This design was run with modified .lib files in place of the original ASAP7 PDK's. Gate delays, capacitances and power were changed (see the excerpt below), so these are not the results of the original ASAP7. The PDK's .lef, .gds and wire RC files are unchanged.

===== config.mk =====
export PLATFORM = asap7
export DESIGN_NAME = elastic_reg_rtl
export DESIGN_NICKNAME = d
export VERILOG_FILES = /design/src/rtl/elastic_reg_pkg.sv /design/src/rtl/en_reg_rtl.sv /design/src/rtl/elastic_reg_rtl.sv
export SDC_FILE = /design/constraint.sdc
export NUM_CORES = 1
export LEC_CHECK = 0
export ABC_AREA = 1
export BC_NLDM_LIB_FILES = /design/modified/asap7sc7p5t_AO_RVT_FF_nldm_211120.lib /design/modified/asap7sc7p5t_INVBUF_RVT_FF_nldm_220122.lib /design/modified/asap7sc7p5t_OA_RVT_FF_nldm_211120.lib /design/modified/asap7sc7p5t_SIMPLE_RVT_FF_nldm_211120.lib /design/modified/asap7sc7p5t_SEQ_RVT_FF_nldm_220123.lib
export BUFFER_PORTS_ARGS = -buffer_cell BUFx2_ASAP7_75t_R
export CORE_MARGIN = 0.5
export CORE_UTILIZATION = 30
export CORNER = BC
export DETAILED_ROUTE_END_ITERATION = 10
export PLACE_DENSITY_LB_ADDON = 0.15
export SKIP_LAST_GASP = 1
export SLEW_MARGIN = 20
export SYNTH_ARGS = -nofsm -noshare
export SYNTH_HDL_FRONTEND = slang
export SYNTH_SLANG_ARGS = --single-unit

===== constraint.sdc =====
# times in ps, capacitances in fF
create_clock -name clk -period 210 [get_ports clk]
set_input_delay 42 -clock clk [delete_from_list [all_inputs] [get_ports clk]]
set_output_delay 42 -clock clk [all_outputs]
set_load 5 [all_outputs]

===== src/rtl/elastic_reg_pkg.sv =====
// elastic_reg_pkg: shared FSM state type and stall counter width for elastic_reg_rtl
package elastic_reg_pkg;
  typedef enum logic [1:0] {EMPTY, HALF, FULL} elastic_state_t;
  localparam int STALL_CNT_W = 16;
endpackage


===== src/rtl/en_reg_rtl.sv =====
// en_reg_rtl: enable register, ports clk rst en d q; loads RESET_VAL on rst, holds q unless en
module en_reg_rtl #(
  parameter int WIDTH = 8,
  parameter logic [WIDTH-1:0] RESET_VAL = '0
) (
  input  logic             clk,
  input  logic             rst,
  input  logic             en,
  input  logic [WIDTH-1:0] d,
  output logic [WIDTH-1:0] q
);
  always_ff @(posedge clk)
    if (rst) q <= RESET_VAL;
    else if (en) q <= d;
endmodule


===== src/rtl/elastic_reg_rtl.sv =====
// elastic_reg_rtl: val/rdy elastic register with 2-entry skid (clk rst flush, in_val/in_rdy/in_msg, out_val/out_rdy/out_msg, occupancy; stall_cnt when ELASTIC_REG_STALL_CNT_EN)
module elastic_reg_rtl import elastic_reg_pkg::*; #(
  parameter int WIDTH = 8,
  parameter logic [WIDTH-1:0] RESET_VAL = '0
) (
  input  logic                   clk,
  input  logic                   rst,
  input  logic                   flush,
  input  logic                   in_val,
  output logic                   in_rdy,
  input  logic [WIDTH-1:0]       in_msg,
  output logic                   out_val,
  input  logic                   out_rdy,
  output logic [WIDTH-1:0]       out_msg,
  output logic [1:0]             occupancy
`ifdef ELASTIC_REG_STALL_CNT_EN
  ,
  output logic [STALL_CNT_W-1:0] stall_cnt
`endif
);
  elastic_state_t state_q, state_d;
  logic enq, deq, main_en, skid_en;
  logic [WIDTH-1:0] main_d, skid_q;
  always_comb begin
    in_rdy = (state_q != FULL) && !rst;
    out_val = state_q != EMPTY;
    occupancy = state_q == FULL ? 2'd2 : state_q == HALF ? 2'd1 : 2'd0;
    enq = in_val && in_rdy;
    deq = out_val && out_rdy;
    main_en = !flush && ((state_q == EMPTY && enq) || (state_q == HALF && enq && deq) || (state_q == FULL && deq));
    skid_en = !flush && state_q == HALF && enq && !deq;
    main_d = state_q == FULL ? skid_q : in_msg;
    state_d = flush ? EMPTY :
              state_q == EMPTY ? (enq ? HALF : EMPTY) :
              state_q == HALF ? (enq && !deq ? FULL : !enq && deq ? EMPTY : HALF) :
              (deq ? HALF : FULL);
  end
  always_ff @(posedge clk)
    if (rst) state_q <= EMPTY;
    else state_q <= state_d;
  en_reg_rtl #(.WIDTH(WIDTH), .RESET_VAL(RESET_VAL)) u_main (
    .clk(clk), .rst(rst), .en(main_en), .d(main_d), .q(out_msg)
  );
  en_reg_rtl #(.WIDTH(WIDTH), .RESET_VAL(RESET_VAL)) u_skid (
    .clk(clk), .rst(rst), .en(skid_en), .d(in_msg), .q(skid_q)
  );
`ifdef ELASTIC_REG_STALL_CNT_EN
  always_ff @(posedge clk)
    if (rst || flush) stall_cnt <= '0;
    else if (out_val && !out_rdy && stall_cnt != '1) stall_cnt <= stall_cnt + 1'b1;
`endif
endmodule


===== asap7_excerpts/config.mk =====
# From asap7/config.mk (excerpt)
# The design's config.mk overrides what is set with ?=.
export DONT_USE_CELLS          = *x1p*_ASAP7* *xp*_ASAP7*
export DONT_USE_CELLS          += SDF* ICG*
export MIN_ROUTING_LAYER       ?= M2
export MIN_CLK_ROUTING_LAYER   ?= M4
export MAX_ROUTING_LAYER       ?= M7

===== asap7_excerpts/tech.lef =====
# From asap7/lef/asap7_tech_1x_201209.lef (excerpt)
LAYER M2
  TYPE ROUTING ;
  DIRECTION HORIZONTAL ;
  WIDTH 0.018 ;
  PITCH 0.045 0.036 ;
END M2
LAYER M3
  TYPE ROUTING ;
  DIRECTION VERTICAL ;
  PITCH 0.036 ;
  WIDTH 0.018 ;
END M3
LAYER M4
  TYPE ROUTING ;
  DIRECTION HORIZONTAL ;
  PITCH 0.048 ;
  WIDTH 0.024 ;
END M4
LAYER M5
  TYPE ROUTING ;
  DIRECTION VERTICAL ;
  PITCH 0.048 ;
  WIDTH 0.024 ;
END M5
LAYER M6
  TYPE ROUTING ;
  DIRECTION HORIZONTAL ;
  PITCH 0.064 ;
  WIDTH 0.032 ;
END M6
LAYER M7
  TYPE ROUTING ;
  DIRECTION VERTICAL ;
  PITCH 0.064 ;
  WIDTH 0.032 ;
  TYPE ROUTING ;
  DIRECTION VERTICAL ;
END M7
# From asap7/lef/asap7sc7p5t_28_R_1x_220121a.lef (excerpt)
SITE asap7sc7p5t
  CLASS CORE ;
  SIZE 0.054 BY 0.270 ;
END asap7sc7p5t

===== asap7_excerpts/setRC.tcl =====
# From asap7/setRC.tcl (excerpt)
# kohm/um and fF/um, for estimates until the routed wires are extracted.
set_layer_rc -layer M2 -resistance 4.62311E-02 -capacitance 1.84542E-01
set_layer_rc -layer M3 -resistance 3.63251E-02 -capacitance 1.53955E-01
set_layer_rc -layer M4 -resistance 2.03083E-02 -capacitance 1.89434E-01
set_layer_rc -layer M5 -resistance 1.93005E-02 -capacitance 1.71593E-01
set_layer_rc -layer M6 -resistance 1.18619E-02 -capacitance 1.76146E-01
set_layer_rc -layer M7 -resistance 1.25311E-02 -capacitance 1.47030E-01
set_wire_rc -signal -resistance 3.23151E-02 -capacitance 1.73323E-01
set_wire_rc -clock -resistance 5.13971E-02 -capacitance 1.44549E-01

===== asap7_excerpts/modified/cells.lib =====
/* Modified .lib (not the original ASAP7 values) */
/* Excerpt of the modified library that the flow read. It holds, for a selection of cell families,
   the type with the most instances after synthesis of the first run. Some cells of the worst setup
   path after layout of the first run are included. Some of that path's arcs have their delay table,
   with only the index points near the path's slews and loads. The other tables are samples, cut to
   their first index points. Units and nominal conditions, the same in each file, are given once.
   Everything else is left out. */
/* /design/modified/asap7sc7p5t_AO_RVT_FF_nldm_211120.lib (modified) */
library (asap7sc7p5t_AO_RVT_FF_nldm_211120) {
  delay_model : table_lookup;
  capacitive_load_unit (1,ff);
  leakage_power_unit : "1pW";
  time_unit : "1ps";
  voltage_unit : "1V";
  nom_voltage : 0.77;
  lu_table_template (delay_template_7x7_x1) {
    variable_1 : input_net_transition;
    variable_2 : total_output_net_capacitance;
  }
  power_lut_template (power_template_7x7_x1) {
    variable_1 : input_transition_time;
    variable_2 : total_output_net_capacitance;
  }
  cell (AOI21x1_ASAP7_75t_R) {
    area : 0.11664;
    leakage_power () {
      value : 63.0182;
    }
    pin (Y) {
      direction : output;
      function : "(!A1 * !B) + (!A2 * !B)";
      max_capacitance : 23.04;
      timing () {
        related_pin : "A1";
        timing_sense : negative_unate;
        timing_type : combinational;
        cell_rise (delay_template_7x7_x1) {
          index_1 ("5, 10");
          index_2 ("0.36, 0.72, 1.44");
          values ( \
            "5.55037, 6.51406, 8.35024", \
            "6.42477, 7.4961, 9.36408" \
          );
        }
      }
      internal_power () {
        related_pin : "B";
        when : "(!A1 * !A2)";
        rise_power (power_template_7x7_x1) {
          index_1 ("5, 10, 20");
          index_2 ("0.36, 0.72");
          values ( \
            "0.237104, 0.240595", \
            "0.233114, 0.235051", \
            "0.236213, 0.236905" \
          );
        }
      }
    }
    pin (A1) {
      direction : input;
      capacitance : 1.26459;
    }
    pin (A2) {
      direction : input;
      capacitance : 1.11157;
    }
    pin (B) {
      direction : input;
      capacitance : 1.26645;
    }
  }
}
/* /design/modified/asap7sc7p5t_INVBUF_RVT_FF_nldm_220122.lib (modified) */
library (asap7sc7p5t_INVBUF_RVT_FF_nldm_211120) {
  lu_table_template (delay_template_7x7_x1) {
    variable_1 : input_net_transition;
    variable_2 : total_output_net_capacitance;
  }
  cell (BUFx2_ASAP7_75t_R) {
    area : 0.0729;
    leakage_power () {
      value : 74.8016;
    }
    pin (Y) {
      direction : output;
      function : "A";
      max_capacitance : 92.16;
      timing () {
        related_pin : "A";
        timing_sense : positive_unate;
        timing_type : combinational;
        cell_fall (delay_template_7x7_x1) {
          index_1 ("5, 10, 20, 40");
          index_2 ("2.88, 5.76, 11.52");
          values ( \
            "15.1373, 18.8384, 25.5721", \
            "16.7277, 20.4004, 27.1321", \
            "19.768, 23.4433, 30.134", \
            "24.5054, 28.306, 35.0846" \
          );
        }
      }
    }
    pin (A) {
      direction : input;
      capacitance : 0.605894;
    }
  }
  cell (BUFx3_ASAP7_75t_R) {
    area : 0.08748;
    pin (Y) {
      direction : output;
      function : "A";
      max_capacitance : 92.16;
      timing () {
        related_pin : "A";
        timing_sense : positive_unate;
        timing_type : combinational;
        cell_rise (delay_template_7x7_x1) {
          index_1 ("20, 40, 80");
          index_2 ("5.76, 11.52");
          values ( \
            "19.7826, 24.8887", \
            "23.3387, 28.5344", \
            "28.0028, 33.2183" \
          );
        }
      }
    }
    pin (A) {
      direction : input;
      capacitance : 0.728189;
    }
  }
  cell (INVx1_ASAP7_75t_R) {
    area : 0.04374;
    leakage_power () {
      value : 24.7883;
    }
    pin (Y) {
      direction : output;
      function : "!A";
      max_capacitance : 46.08;
      timing () {
        related_pin : "A";
        timing_sense : negative_unate;
        timing_type : combinational;
        cell_rise (delay_template_7x7_x1) {
          index_1 ("5, 10");
          index_2 ("0.72, 1.44");
          values ( \
            "5.71435, 7.88715", \
            "7.34051, 9.73738" \
          );
        }
      }
    }
    pin (A) {
      direction : input;
      capacitance : 0.64953;
    }
  }
}
/* /design/modified/asap7sc7p5t_OA_RVT_FF_nldm_211120.lib (modified) */
library (asap7sc7p5t_OA_RVT_FF_nldm_211120) {
  lu_table_template (delay_template_7x7_x1) {
    variable_1 : input_net_transition;
    variable_2 : total_output_net_capacitance;
  }
  cell (OAI21x1_ASAP7_75t_R) {
    area : 0.11664;
    leakage_power () {
      value : 51.2818;
    }
    pin (Y) {
      direction : output;
      function : "(!A1 * !A2) + (!B)";
      max_capacitance : 46.08;
      timing () {
        related_pin : "A1";
        timing_sense : negative_unate;
        timing_type : combinational;
        cell_rise (delay_template_7x7_x1) {
          index_1 ("5, 10, 20");
          index_2 ("0.72, 1.44");
          values ( \
            "8.69147, 10.8756", \
            "10.4077, 12.5576", \
            "13.2718, 15.9309" \
          );
        }
      }
    }
    pin (A1) {
      direction : input;
      capacitance : 1.32595;
    }
    pin (A2) {
      direction : input;
      capacitance : 1.15444;
    }
    pin (B) {
      direction : input;
      capacitance : 1.47541;
    }
  }
}
/* /design/modified/asap7sc7p5t_SIMPLE_RVT_FF_nldm_211120.lib (modified) */
library (asap7sc7p5t_SIMPLE_RVT_FF_nldm_250407) {
  lu_table_template (delay_template_7x7) {
    variable_1 : input_net_transition;
    variable_2 : total_output_net_capacitance;
  }
  power_lut_template (power_template_7x7) {
    variable_1 : input_transition_time;
    variable_2 : total_output_net_capacitance;
  }
  cell (NAND3x1_ASAP7_75t_R) {
    area : 0.16038;
    cell_leakage_power : 79.689;
    leakage_power () {
      value : 79.689;
    }
    pin (Y) {
      direction : output;
      function : "(!A) + (!B) + (!C)";
      max_capacitance : 46.08;
      timing () {
        related_pin : "A";
        timing_sense : negative_unate;
        timing_type : combinational;
        cell_rise (delay_template_7x7) {
          index_1 ("5, 10, 20");
          index_2 ("0.72, 1.44, 2.88");
          values ( \
            "7.20091, 9.37961, 13.5001", \
            "8.81628, 10.9426, 15.0664", \
            "11.3038, 14.0056, 18.3914" \
          );
        }
      }
      internal_power () {
        related_pin : "C";
        rise_power (power_template_7x7) {
          index_1 ("5, 10");
          index_2 ("0.72, 1.44, 2.88");
          values ( \
            "0.960213, 0.962062, 0.963129", \
            "0.944959, 0.946681, 0.950876" \
          );
        }
      }
    }
    pin (A) {
      direction : input;
      capacitance : 1.64799;
    }
    pin (B) {
      direction : input;
      capacitance : 1.60307;
    }
    pin (C) {
      direction : input;
      capacitance : 1.54676;
    }
  }
  cell (NOR2x1_ASAP7_75t_R) {
    area : 0.08748;
    cell_leakage_power : 27.5237;
    leakage_power () {
      value : 27.5237;
    }
    pin (Y) {
      direction : output;
      function : "(!A * !B)";
      max_capacitance : 46.08;
      timing () {
        related_pin : "A";
        timing_sense : negative_unate;
        timing_type : combinational;
        cell_fall (delay_template_7x7) {
          index_1 ("5, 10, 20, 40");
          index_2 ("1.44, 2.88");
          values ( \
            "9.36347, 13.048", \
            "10.996, 14.7024", \
            "13.9665, 18.0658", \
            "18.0484, 23.3759" \
          );
        }
      }
    }
    pin (A) {
      direction : input;
      capacitance : 1.08944;
    }
    pin (B) {
      direction : input;
      capacitance : 1.10419;
    }
  }
  cell (OR4x1_ASAP7_75t_R) {
    area : 0.10206;
    cell_leakage_power : 48.486;
    leakage_power () {
      value : 48.486;
    }
    pin (Y) {
      direction : output;
      function : "(A) + (B) + (C) + (D)";
      max_capacitance : 46.08;
      timing () {
        related_pin : "A";
        timing_sense : positive_unate;
        timing_type : combinational;
        cell_rise (delay_template_7x7) {
          index_1 ("5, 10");
          index_2 ("0.72, 1.44");
          values ( \
            "9.56564, 11.5407", \
            "10.9324, 12.9098" \
          );
        }
      }
    }
    pin (A) {
      direction : input;
      capacitance : 0.775177;
    }
    pin (B) {
      direction : input;
      capacitance : 0.724101;
    }
    pin (C) {
      direction : input;
      capacitance : 0.722554;
    }
    pin (D) {
      direction : input;
      capacitance : 0.743923;
    }
  }
}
/* /design/modified/asap7sc7p5t_SEQ_RVT_FF_nldm_220123.lib (modified) */
library (asap7sc7p5t_SEQ_RVT_FF_nldm_220123) {
  lu_table_template (delay_template_7x7) {
    variable_1 : input_net_transition;
    variable_2 : total_output_net_capacitance;
  }
  power_lut_template (passive_power_template_7x1) {
    variable_1 : input_transition_time;
  }
  cell (DFFHQNx1_ASAP7_75t_R) {
    area : 0.2916;
    leakage_power () {
      value : 76.856;
    }
    pin (QN) {
      direction : output;
      function : "IQN";
      max_capacitance : 46.08;
      timing () {
        related_pin : "CLK";
        timing_sense : non_unate;
        timing_type : rising_edge;
        cell_rise (delay_template_7x7) {
          index_1 ("10, 20, 40");
          index_2 ("1.44, 2.88, 5.76");
          values ( \
            "54.8394, 62.5825, 75.5572", \
            "58.5395, 66.2724, 79.2201", \
            "63.8104, 71.5406, 84.4867" \
          );
        }
      }
    }
    pin (CLK) {
      direction : input;
      capacitance : 0.50635;
      internal_power () {
        when : "(!D * !QN)";
        fall_power (passive_power_template_7x1) {
          index_1 ("5, 10, 20");
          values ( \
            "0.489058, 0.485111, 0.481597" \
          );
        }
      }
    }
    pin (D) {
      direction : input;
      capacitance : 0.602709;
    }
    ff (IQN,IQNN) {
      clocked_on : "CLK";
      next_state : "!D";
    }
  }
}

The following results are with the modified .lib, not the original.
## Word level (Yosys, flattened, before mapping)

Cells that the tools add are included.

| storage, ports and cells | value |
|---|---|
| output and inout bits | 12 |
| logic and storage cells | 37 |
| input bits | 13 |
| flip-flop bits (word level) | 18 |

| cells by class | value |
|---|---|
| multiplexer cells | 9 |
| eq/ne operators | 3 |
| reduce and logical (&&, ||, !) cells | 22 |

Operators by type and width:

| cell | count |
|---|---|
| $logic_and A1 B1 Y1 | 13 |
| $mux W2 | 5 |
| $mux W8 | 1 |
| $logic_not A1 Y1 | 4 |
| $mux W1 | 3 |
| $eq A2 B1 Y1 const B | 1 |
| $eq A2 B2 Y1 const B | 1 |
| $logic_not A2 Y1 | 1 |
| $logic_or A1 B1 Y1 | 2 |
| $ne A2 B2 Y1 const B | 1 |
| $reduce_bool A2 Y1 | 1 |
| $reduce_or A2 Y1 | 1 |

## Depth between registers and ports, before layout

Gate-level depths: netlist of the first run.

| logic depth | value |
|---|---|
| depth after elaboration | 9 |
| mapped depth | 9 |
| mapped depth without buffers | 7 |

## Cells and area by module

Synthesis of the first run repeated with hierarchy kept, for this count alone.

| second synthesis, totals | value |
|---|---|
| cell total of the unflattened synthesis | 125 |
| area, all modules | 15.411 um2 |

Modules (own cells, without submodules):

| module | area each (um2) | instances | cells an instance |
|---|---|---|---|
| en_reg_rtl | 5.526 | 2 | 42 |
| elastic_reg_rtl | 4.359 | 1 | 41 |

## Worst setup path after synthesis of the first run

OpenSTA, ideal clock, no wires.

| timing path | value |
|---|---|
| path type | register -> register |
| start | reg state_q[0] |
| end | reg u_main.q[0] |
| setup slack | -2.2 ps |
| data arrival time | 196.2 ps |
| stages on the path, launching flop included | 7 |
| clock period less this slack | 212.2 ps |
| cells stage by stage | DFFHQNx1 -> INVx1 -> NOR2x1 -> INVx1 -> OAI21x1 -> NAND3x1 -> AOI21x1 |

| on the way | value |
|---|---|
| cells in the longest elaborated chain, start to end | 8 |
| elaborated cells on any way between the ends | 16 |

RTL lines:

| item | line | source |
|---|---|---|
| from (decl) | elastic_reg_rtl.sv:21 | `elastic_state_t state_q, state_d;` |
| from (signal assigned) | elastic_reg_rtl.sv:40 | `else state_q <= state_d;` |
| $ne A2 B2 Y1 | elastic_reg_rtl.sv:25 | `in_rdy = (state_q != FULL) && !rst;` |
| $logic_and A1 B1 Y1 | elastic_reg_rtl.sv:25 |  |
| $logic_and A1 B1 Y1 | elastic_reg_rtl.sv:28 | `enq = in_val && in_rdy;` |
| $logic_and A1 B1 Y1 (2 in a row) | elastic_reg_rtl.sv:30 | `main_en = !flush && ((state_q == EMPTY && enq) \|\| (state_q == HALF && enq && deq) \|\| (state_q == FULL && deq)) ...` |
| $logic_or A1 B1 Y1 (2 in a row) | elastic_reg_rtl.sv:30 |  |
| $logic_and A1 B1 Y1 | elastic_reg_rtl.sv:30 |  |
| to (signal assigned) | en_reg_rtl.sv:13 | `if (rst) q <= RESET_VAL;` |
| to (signal assigned) | en_reg_rtl.sv:14 | `else if (en) q <= d;` |
| to (decl) | en_reg_rtl.sv:10 | `output logic [WIDTH-1:0] q` |

Parallel ways exist; a longest one is shown, timed or not.
A chain may end at the register's enable or synchronous reset.

## Worst setup path in the final report of the first run

| timing path | value |
|---|---|
| start | reg state_q[1] |
| end | out occupancy[1] |

| on the way | value |
|---|---|
| cells in the longest elaborated chain, start to end | 2 |

RTL lines:

| item | line | source |
|---|---|---|
| $eq A2 B2 Y1 | elastic_reg_rtl.sv:27 | `occupancy = state_q == FULL ? 2'd2 : state_q == HALF ? 2'd1 : 2'd0;` |
| $mux W2 | elastic_reg_rtl.sv:27 |  |
| to (decl) | elastic_reg_rtl.sv:15 | `output logic [1:0] occupancy` |

No other way between the ends.

## Cells and area after synthesis of the first run, for the excerpt's cell types

Cells by type:

| library cell | count | total area (um2) |
|---|---|---|
| INVx1 | 28 | 1.225 |
| AOI21x1 | 21 | 2.449 |
| DFFHQNx1 | 18 | 5.249 |
| NOR2x1 | 12 | 1.050 |
| NAND3x1 | 9 | 1.443 |
| OAI21x1 | 8 | 0.933 |
| BUFx2 | 4 | 0.292 |
| OR4x1 | 1 | 0.102 |
| BUFx3 | 1 | 0.087 |
| types not in the excerpt (9) | 32 | 3.120 |
| all cells | 134 | 15.951 |

## Worst setup path after layout of the first run, arc by arc

With extracted wires. A load is pins plus wire; the timer also models wire resistance, so a delay can differ from the table's value at that load.

| launch | value |
|---|---|
| path type | register -> output |
| launch clock arrival | 32.1 ps |

Arcs:

| library cell | timing arc | transitions | input wire delay (ps) | input slew (ps) | fanout | load capacitance (fF) | cell delay (ps) |
|---|---|---|---|---|---|---|---|
| DFFHQNx1 | CLK->QN | rise->rise | 0.0 | 22.0 | 2 | 3.28 | 68.5 |
| BUFx3 | A->Y | rise->rise | 0.2 | 40.5 | 5 | 6.98 | 24.1 |
| NOR2x1 | A->Y | rise->fall | 1.2 | 18.2 | 2 | 2.02 | 15.0 |
| BUFx2 | A->Y | fall->fall | 0.1 | 18.0 | 1 | 5.27 | 21.8 |

| at the end point | value |
|---|---|
| data arrival time | 163.7 ps |
| required time | 168.0 ps |
| setup slack | 4.3 ps |

The following results are with the modified .lib, not the original.
==> out/qor.yml, run 1 <==
place:
  hpwl_um: 203
  placedInstanceArea_um2: 19.3
  dp.cells: 211
  place_ws_ps: 23.8
  place_congestion: 0.480
  portBuffers: 24
grt:
  grt_pass1_vias: 1043
  grt_max_degree: 18
  grt_overflow: 0
  grt_usage: 0.0540
  grt_pass1_wl_um: 462
route:
  drc: 0
  wl_m4_um: 15
  m2Wirelength_um: 131
  wl_per_cell_um: 1.26
  route.m3.wl_um: 120
  first_pass_iters: 3
  drtIter0Drc: 5
  wl_um: 275
  dr_total_vias: 1139
  ant_nets: 0
  drt-vias-per-instance: 5.22
floorplanning:
  die_area_um2: 68.7
  rows: 26
  core_um2: 50.8
  die_h_um: 8.29
  initial_utilization: 0.314
  fp.dieW_um: 8.29
  ios: 25
yosys:
  yosys_warnings: 1
  syn_area_per_cell_um2: 0.119
  synth_nets: 147
  syn-instance-count: 134
  ys_ff_latch: 18
  yosysSeqAreaShare: 0.329
  netlist_area_um2: 16.0
  synth.distinct_cells: 18
critical_path:
  cp_max_fo: 5
  worst_setup_path_start_kind: "flop"
  reg2reg_from: "state_q[1]$_SDFF_PP0_"
  crit_path_end_kind: "primary output"
  critPathLaunch: "state_q[1]$_SDFF_PP0_"
  crit_required_ps: 168
  critical_path_class: "reg2out"
  worstPathArrival_ps: 164
timing:
  clock.fmax_mhz: 4860
  slew_viol_final: 0
  setup_viol: 0
  timing.slew.headroom: 0.855
  worstMarginPinSlew_ps: 46.5
  whs_ps: 25.4
  report.final.hold_viol_count: 0
  finalCriticalPeriod_ps: 206
  setup_slack_ps: 4.28
  rsz0062_at_grt: "true"
  finClkSkew_ps: 1.51
  final.period_utilization: 0.980
  tns_ps: 0
power:
  pwr-share-clk: 0.325
  power_switching_mw: 0.0778
  intPower_mw: 0.126
  ir_worst_vdd_mv: 2.58
  sw_frac_of_total: 0.382
  seqPwrFrac: 0.444
  p_per_area_nw_per_um2: 10100
  total_leakage_power_nw: 7.92
  p_comb_frac: 0.231
final_layout:
  drive_gt1_frac: 0.325
  num-fill-cells: 261
  stdcell_area_um2: 20.0
  antenna_cells: 0
  syn_to_final_growth_pct: 25.7
  stdcell_count: 218
  num-nets-final: 180
clocking:
  path_clk_slew_ps: 23
  cts-root-buf: "BUFx2"
  ctsHtreeMaxLevel: 1
  cts.sinks: 18
  clk_path_buf_depth: 2
  numCtsBuffers: 3
  clk_latency_ps: 32
  cts_tree: "built"
min_path:
  hp-start: "in_msg[5]"
  min_path_type: "in2reg"
run_status:
  outcome: "complete, no violations"
run:
  drv_cap: 0
-- layout make-up --
class / count / area [um2] / share of cell area
tap: 52 / 1.52 / 0.0756
sequential: 18 / 5.26 / 0.263
inverter: 30 / 1.39 / 0.0691
timing repair buffer: 36 / 2.95 / 0.147
clock buffer: 4 / 0.394 / 0.0196
multi-input combinational: 78 / 8.54 / 0.426
-- layer usage --
layer	share of wire	global-route usage
M2	0.48	0.141
M3	0.44	0.0895
M4	0.055	0.0196
M5	0.033	0.0154
M6	0	0
M7	0	0
-- metrics by stage --
stage | util | power (mW)
final | 0.395 | 0.203
after CTS | 0.389 | 0.206
after global placement | 0.381 | 0.141
after detailed placement | 0.381 | 0.141
after global routing | 0.395 | 0.211
after floorplan | - | 0.131
-- power by group through the flow --
stage                     Combinational, mW  Sequential (mW)  Clock, mW
after floorplan                      0.0371           0.0938          0
after global routing                 0.0497           0.0906     0.0709
final                                0.0470           0.0904     0.0660
after global placement               0.0471           0.0939          0
after CTS                            0.0472           0.0904     0.0684
after detailed placement             0.0471           0.0940          0
-- final timing paths --
path / to / slack (ps) / cells past startpoint
worst max register to register: u_main.q[6]$_SDFFE_PP0P_ / 14 / 9
worst max-delay path: occupancy[1] / 4 / 3
worst min register to register: u_main.q[0]$_SDFFE_PP0P_ / 59 / 3
worst min-delay path: u_skid.q[5]$_SDFFE_PP0P_ / 25 / 4
-- worst max-delay path, cell delays in order (launching register included) --
cell and delay (ps):
DFFHQNx1 69, BUFx3 24, NOR2x1 15, BUFx2 22
-- cells by family after synthesis --
family | after synthesis | share of synthesized area
and+or+nand+nor | 24 | 0.177
AOI/OAI and AO/OA | 54 | 0.358
DFF | 18 | 0.329
buffers and inverters | 38 | 0.135
-- Yosys cell counts (all sizes together) --
cell    count  area (um2)
OA211       1       0.117
NAND2       2       0.233
OR4         1       0.102
AOI21      21        2.45
AO21       16        1.40
OA21        8       0.816
OAI21       8       0.933
BUF         8       0.787
NOR2       12        1.05
DFFHQN     18        5.25
INV        30        1.37
NAND3       9        1.44
-- state kept, by name (all words and copies together), names as in the netlist --
register,flops
u_main.q,8
u_skid.q,8
state_q,2
-- repair_timing --
action,in CTS,in global routing
hold endpoints to repair,0,0
setup buffers,0,3
hold buffers,0,0
gates resized for setup,0,2
setup endpoints to repair,0,2
-- cells in the final DEF, fill, tap and decap left out, types with 2 or more instances in the layout --
cell type,n
INVx1,27
INVx2,2
BUFx6f,2
AOI21x1,21
NAND3x1,9
OA21x2,8
NOR2x1,12
OAI21x1,8
DFFHQNx1,17
BUFx2,27
AO21x1,16
BUFx3,9
(Power assumes the default switching activity.)
==> run 2, diff against run 1 <==
clock period = 260 ps   (was 210 ps; I/O delays follow)
The following results are with the modified .lib, not the original.
==> run 2 against run 1 <==
Effect of this change: clock-buffer cell count decreased by 1; sequential share of layout area increased by 1.2 points; power decreased by 26%; first-iteration DRC count increased by 20%; setup slack improved by 28 ps; wire length decreased by 5.5%; critical path type unchanged.
==> out/qor.yml, run 2 (synthesized netlist as in run 1, its figures left out) <==
route:
  drt-vias-per-instance: 4.96  # -5.1%
  wl_um: 260  # -5.5%
  drtIter0Drc: 6  # +1
  drc: 0  # unchanged
  ant_nets: 0  # unchanged
  first_pass_iters: 2  # -1
  wl_per_cell_um: 1.24  # -1.9%
  dr_total_vias: 1041  # -8.6%
timing:
  worstMarginPinSlew_ps: 73.9  # +27.4 ps
  setup_slack_ps: 32.1  # +27.8 ps
  slew_viol_final: 0  # unchanged
  tns_ps: 0  # unchanged
  rsz0062_at_grt: "false"
  final.period_utilization: 0.877
  report.final.hold_viol_count: 0  # unchanged
  finalCriticalPeriod_ps: 228
  clock.fmax_mhz: 4390
  timing.slew.headroom: 0.769  # -0.0855
  whs_ps: 33.7  # +8.24 ps
  setup_viol: 0  # unchanged
  finClkSkew_ps: 2.35  # +0.840 ps
grt:
  grt_max_degree: 18  # unchanged
  grt_pass1_wl_um: 451  # -2.4%
  grt_pass1_vias: 1041  # -0.19%
  grt_overflow: 0  # unchanged
  grt_usage: 0.0532  # -0.000810
final_layout:
  multi_input_area_um2: 8.54  # unchanged
  num-nets-final: 173  # -3.9%
  num-fill-cells: 279  # +6.9%
  final_util: 0.377  # -0.0178
  seqCellArea_um2: 5.25  # -0.28%
  final_cell_mix: "INVx1 (28), BUFx2 (27), AOI21x1 (21)"
  antenna_cells: 0  # unchanged
  drive_gt1_frac: 0.278  # -0.0468
  layout_commonest_cell: "INVx1"
  syn_to_final_growth_pct: 20.0
  largestRegisters: "u_main.q x8, u_skid.q x8, state_q x2"
power:
  p_per_area_nw_per_um2: 7870  # -22%
  ir_worst_vdd_mv: 1.38  # -47%
  total_leakage_power_nw: 6.92  # -13%
clocking:
  postCtsHoldBufs: 0  # unchanged
  cts_setup_buffers: 0  # unchanged
  clk_path_buf_depth: 2  # unchanged
  path_clk_slew_ps: 22  # -2 ps
  cts_tree: "built"
  cts-resized-gates: 0  # unchanged
  numCtsBuffers: 3  # unchanged
  cts-root-buf: "BUFx2"
  ctsHtreeMaxLevel: 1  # unchanged
  cts.sinks: 18  # unchanged
  clk_latency_ps: 32  # about the same
min_path:
  min_delay_path_depth: 4  # unchanged
  hold-path-endpoint: "state_q[0]$_SDFF_PP0_"
  hp-start: "flush"
  min_path_type: "in2reg"
critical_path:
  cp_slowest_stage_delay_ps: 83  # +15 ps
  reg2reg_from: "state_q[0]$_SDFF_PP0_"
  regToRegSetupSlack_ps: 36  # +23 ps
  worst_setup_path_start_kind: "flop"
  crit_required_ps: 208  # +40 ps
  timing.rr.end: "u_main.q[5]$_SDFFE_PP0P_"
  cp_max_fo: 9  # +4
  crit_path_end_kind: "primary output"
  critPathTopFamily: "flip-flops"
  crit_slowest_cell: "DFFHQNx1"
  r2r_cells: 7  # -2
  worstPathArrival_ps: 176  # +12 ps
  path_buf_inv: 2  # unchanged
  critical_path_class: "reg2out"
  crit_chain: "BUFx3, NOR2x1, BUFx2"
run:
  drv_cap: 0  # unchanged
floorplanning:
  ios: 25  # unchanged
  initial_utilization: 0.314  # unchanged
  die_h_um: 8.29  # unchanged
  rows: 26  # unchanged
  die_area_um2: 68.7  # unchanged
  fp.dieW_um: 8.29  # unchanged
  core_um2: 50.8  # unchanged
place:
  hpwl_um: 205  # +1.3%
  place_ws_ps: 39.7  # +15.9 ps
  place_congestion: 0.485  # +0.96%
  portBuffers: 24  # unchanged
run_status:
  outcome: "complete, no violations"
-- run 2: layout make-up --
type	count	share of cell area
clock buffers	3	0.0114
multi-input cells	78	0.446
well taps	52	0.0792
flip-flops and latches	18	0.274
repair buffers	29	0.117
inverters	30	0.0716
-- run 2: report_power, final --
part / internal [mW] / leakage [nW] / switching (mW)
registers: 0.0713 / 1.51 / 0.00185
logic: 0.00994 / 5.30 / 0.0265
clock network: 0.00934 / 0.112 / 0.0316
-- run 2: through the flow --
| step | power (mW) | cell area (um2) | cells |
|---|---|---|---|
| final | 0.151 | 19.1 | 210 |
| after global routing | 0.157 | 19.1 | 210 |
| after CTS | 0.153 | 19.1 | 210 |
| after detailed placement | 0.113 | 18.9 | 207 |
| after global placement | 0.113 | 18.9 | 207 |
| after floorplan | 0.106 | 16.0 | 134 |
-- run 2: worst register-to-register path: cells and delay by family, from the launching register on --
family / cells / stage delay (ps)
compound gates: 4 / 59
buf+inv: 2 / 41
flops: 1 / 83
simple gates: 1 / 28
-- run 2: how the worst max path moves through the flow --
stage	from	to	slack [ps]	cells past startpoint
after floorplan	state_q[0]$_SDFF_PP0_	u_main.q[0]$_SDFFE_PP0P_	48	6
after global placement	state_q[0]$_SDFF_PP0_	u_main.q[3]$_SDFFE_PP0P_	41	7
after detailed placement	state_q[0]$_SDFF_PP0_	u_main.q[5]$_SDFFE_PP0P_	40	7
after CTS	state_q[0]$_SDFF_PP0_	occupancy[0]	31	3
after global routing	state_q[0]$_SDFF_PP0_	u_main.q[5]$_SDFFE_PP0P_	26	7
final	state_q[0]$_SDFF_PP0_	occupancy[0]	32	3
-- run 2: metal layers --
metal / track usage / wire (um) / vias up
M5: 0.0243 / 11 / 0
M3: 0.0924 / 112 / 33
M6: 0 / 0 / 0
M7: 0 / 0 / -
M2: 0.127 / 121 / 516
M4: 0.0183 / 15 / 14
M1: - / - / 478
==> run 3, diff against run 2 <==
GPL_TIMING_DRIVEN = 0   (was not set)
The following results are with the modified .lib, not the original.
==> run 3 against run 2 <==
Effect of this change: clock skew is 0.59 ps lower; worst hold slack better by 0.19 ps; flip-flop and latch count stayed put; utilization is 0.43 points higher; critical path depth stayed put; via count is 5.1% higher; clock power is 1% higher; setup slack worse by 1.1 ps; sequential share of layout area is 0.31 points lower; critical path type unchanged; combinational power is 2% higher.
==> out/qor.yml, run 3 (synthesized netlist as in run 1, its figures left out) <==
clocking:
  clk_path_buf_depth: 2  # unchanged
  clk_latency_ps: 32  # about the same
  cts-resized-gates: 0  # unchanged
  cts-root-buf: "BUFx2"
  postCtsHoldBufs: 0  # unchanged
  cts.sinks: 18  # unchanged
  cts_tree: "built"
  ctsHtreeMaxLevel: 1  # unchanged
  numCtsBuffers: 3  # unchanged
  cts_setup_buffers: 0  # unchanged
  path_clk_slew_ps: 21  # about the same
timing:
  clock.fmax_mhz: 4370  # -0.50%
  tns_ps: 0  # unchanged
  rsz0062_at_grt: "false"
  setup_viol: 0  # unchanged
  slew_viol_final: 0  # unchanged
  worstMarginPinSlew_ps: 79.2  # +5.30 ps
  timing.slew.headroom: 0.753  # -0.0166
  final.period_utilization: 0.881  # +0.00438
  finClkSkew_ps: 1.77  # -0.586 ps
  report.final.hold_viol_count: 0  # unchanged
  whs_ps: 33.8  # +0.187 ps
  finalCriticalPeriod_ps: 229  # +1.14 ps
final_layout:
  multi_input_area_um2: 8.54  # unchanged
  num-fill-cells: 265  # -5.0%
  num-nets-final: 175  # +1.2%
  final_cell_mix: "BUFx2 (30), INVx1 (28), AOI21x1 (21)"
  layout_commonest_cell: "BUFx2"
  syn_to_final_growth_pct: 21.4
  antenna_cells: 0  # unchanged
  drive_gt1_frac: 0.288  # +0.00902
  seqCellArea_um2: 5.25  # unchanged
  stdcell_area_um2: 19.4  # +1.1%
  final_util: 0.381  # +0.00431
  largestRegisters: "u_main.q x8, u_skid.q x8, state_q x2"
floorplanning:
  initial_utilization: 0.314  # unchanged
  die_area_um2: 68.7  # unchanged
  fp.dieW_um: 8.29  # unchanged
  core_um2: 50.8  # unchanged
  ios: 25  # unchanged
  die_h_um: 8.29  # unchanged
  rows: 26  # unchanged
critical_path:
  timing.rr.end: "u_main.q[0]$_SDFFE_PP0P_"
  crit_chain: "BUFx2, NOR2x1, BUFx2"
  reg2reg_from: "state_q[1]$_SDFF_PP0_"
  worstPathArrival_ps: 177  # about the same
  critPathTopFamily: "flip-flops"
  crit_path_end_kind: "primary output"
  cp_max_fo: 10  # +1
  critical_path_class: "reg2out"
  cp_slowest_stage_delay_ps: 76  # -7 ps
  path_depth: 3  # unchanged
  regToRegSetupSlack_ps: 54  # +17 ps
  worst_setup_path_start_kind: "flop"
  path_buf_inv: 2  # unchanged
  r2r_cells: 9  # +2
  crit_slowest_cell: "DFFHQNx1"
  crit_top_cell: "BUFx2"
  crit_required_ps: 208  # about the same
route:
  ant_nets: 0  # unchanged
  drt-vias-per-instance: 5.16  # +4.1%
  wl_per_cell_um: 1.32  # +6.7%
  wl_um: 280  # +7.7%
  m2Wirelength_um: 117  # -3.3%
  first_pass_iters: 2  # unchanged
  drtIter0Drc: 14  # +8
  route.m3.wl_um: 134  # +20%
  drc: 0  # unchanged
  wl_m4_um: 17  # +13%
  dr_total_vias: 1094  # +5.1%
min_path:
  min_path_type: "in2reg"
  hp-start: "rst"
  hold-path-endpoint: "u_skid.q[4]$_SDFFE_PP0P_"
  min_delay_path_depth: 3  # -1
place:
  portBuffers: 23  # -4.2%
  hpwl_um: 213  # +3.5%
  place_congestion: 0.480  # -0.99%
  placedInstanceArea_um2: 19.1  # +1.2%
run:
  drv_cap: 0  # unchanged
grt:
  grt_pass1_vias: 1105  # +6.1%
  grt_pass1_wl_um: 482  # +6.9%
  grt_overflow: 0  # unchanged
  grt_max_degree: 11  # -7
  grt_usage: 0.0559  # +0.00270
power:
  p_total_mw: 0.152  # +0.62%
  ir_worst_vdd_mv: 1.61  # +17%
  total_leakage_power_nw: 7.16  # +3.5%
  p_per_area_nw_per_um2: 7830  # -0.51%
run_status:
  outcome: "complete, no violations"
==> run 3: cell types whose count changed in the layout (fill, tap and decap cells not counted), sizes merged <==
| cell | delta |
|---|---|
| BUF | +2 |
==> run 3: area by class of cell <==
class / count / share of cell area
Inverter: 30 / 0.0708
Buffer: 8 / 0.0407
Sequential cell: 18 / 0.271
Tap cell: 52 / 0.0783
Clock buffer: 3 / 0.0113
Timing Repair Buffer: 23 / 0.0866
Multi-Input combinational cell: 78 / 0.441
==> run 3: metrics by stage <==
stage | setup slack (ps) | std cells
after global routing | 24.6 | 212
final | 30.9 | 212
after CTS | 30.3 | 212
after global placement | 52.4 | 209
after floorplan | 47.8 | 134
after detailed placement | 51.8 | 209
==> run 3: report_power, final <==
part           internal [mW]  switching, mW  total [mW]
combinational         0.0102         0.0269      0.0371
clock                0.00934         0.0321      0.0414
sequential            0.0713        0.00173      0.0731
==> run 3: how the worst max path moves through the flow <==
stage | startpoint | endpoint | slack [ps]
final | state_q[0]$_SDFF_PP0_ | occupancy[0] | 31
after global routing | state_q[0]$_SDFF_PP0_ | occupancy[0] | 25
after CTS | state_q[0]$_SDFF_PP0_ | occupancy[0] | 30
after detailed placement | state_q[0]$_SDFF_PP0_ | u_main.q[1]$_SDFFE_PP0P_ | 52
after global placement | state_q[0]$_SDFF_PP0_ | u_main.q[4]$_SDFFE_PP0P_ | 52
after floorplan | state_q[0]$_SDFF_PP0_ | u_main.q[0]$_SDFFE_PP0P_ | 48
==> run 3: routing by layer <==
metal / up-vias / GRT usage / share of wire
M5: 0 / 0.0205 / 0.036
M7: - / 0 / 0
M3: 34 / 0.110 / 0.48
M4: 12 / 0.0177 / 0.061
M1: 482 / - / -
M2: 566 / 0.124 / 0.42
M6: 0 / 0 / 0
==> run 3: worst reg2reg max path: cells and delay by family, from the launching register on <==
family          cells  stage delay [ps]
compound gates      4               57
buf+inv             4               65
simple gates        1               15
flops               1               57
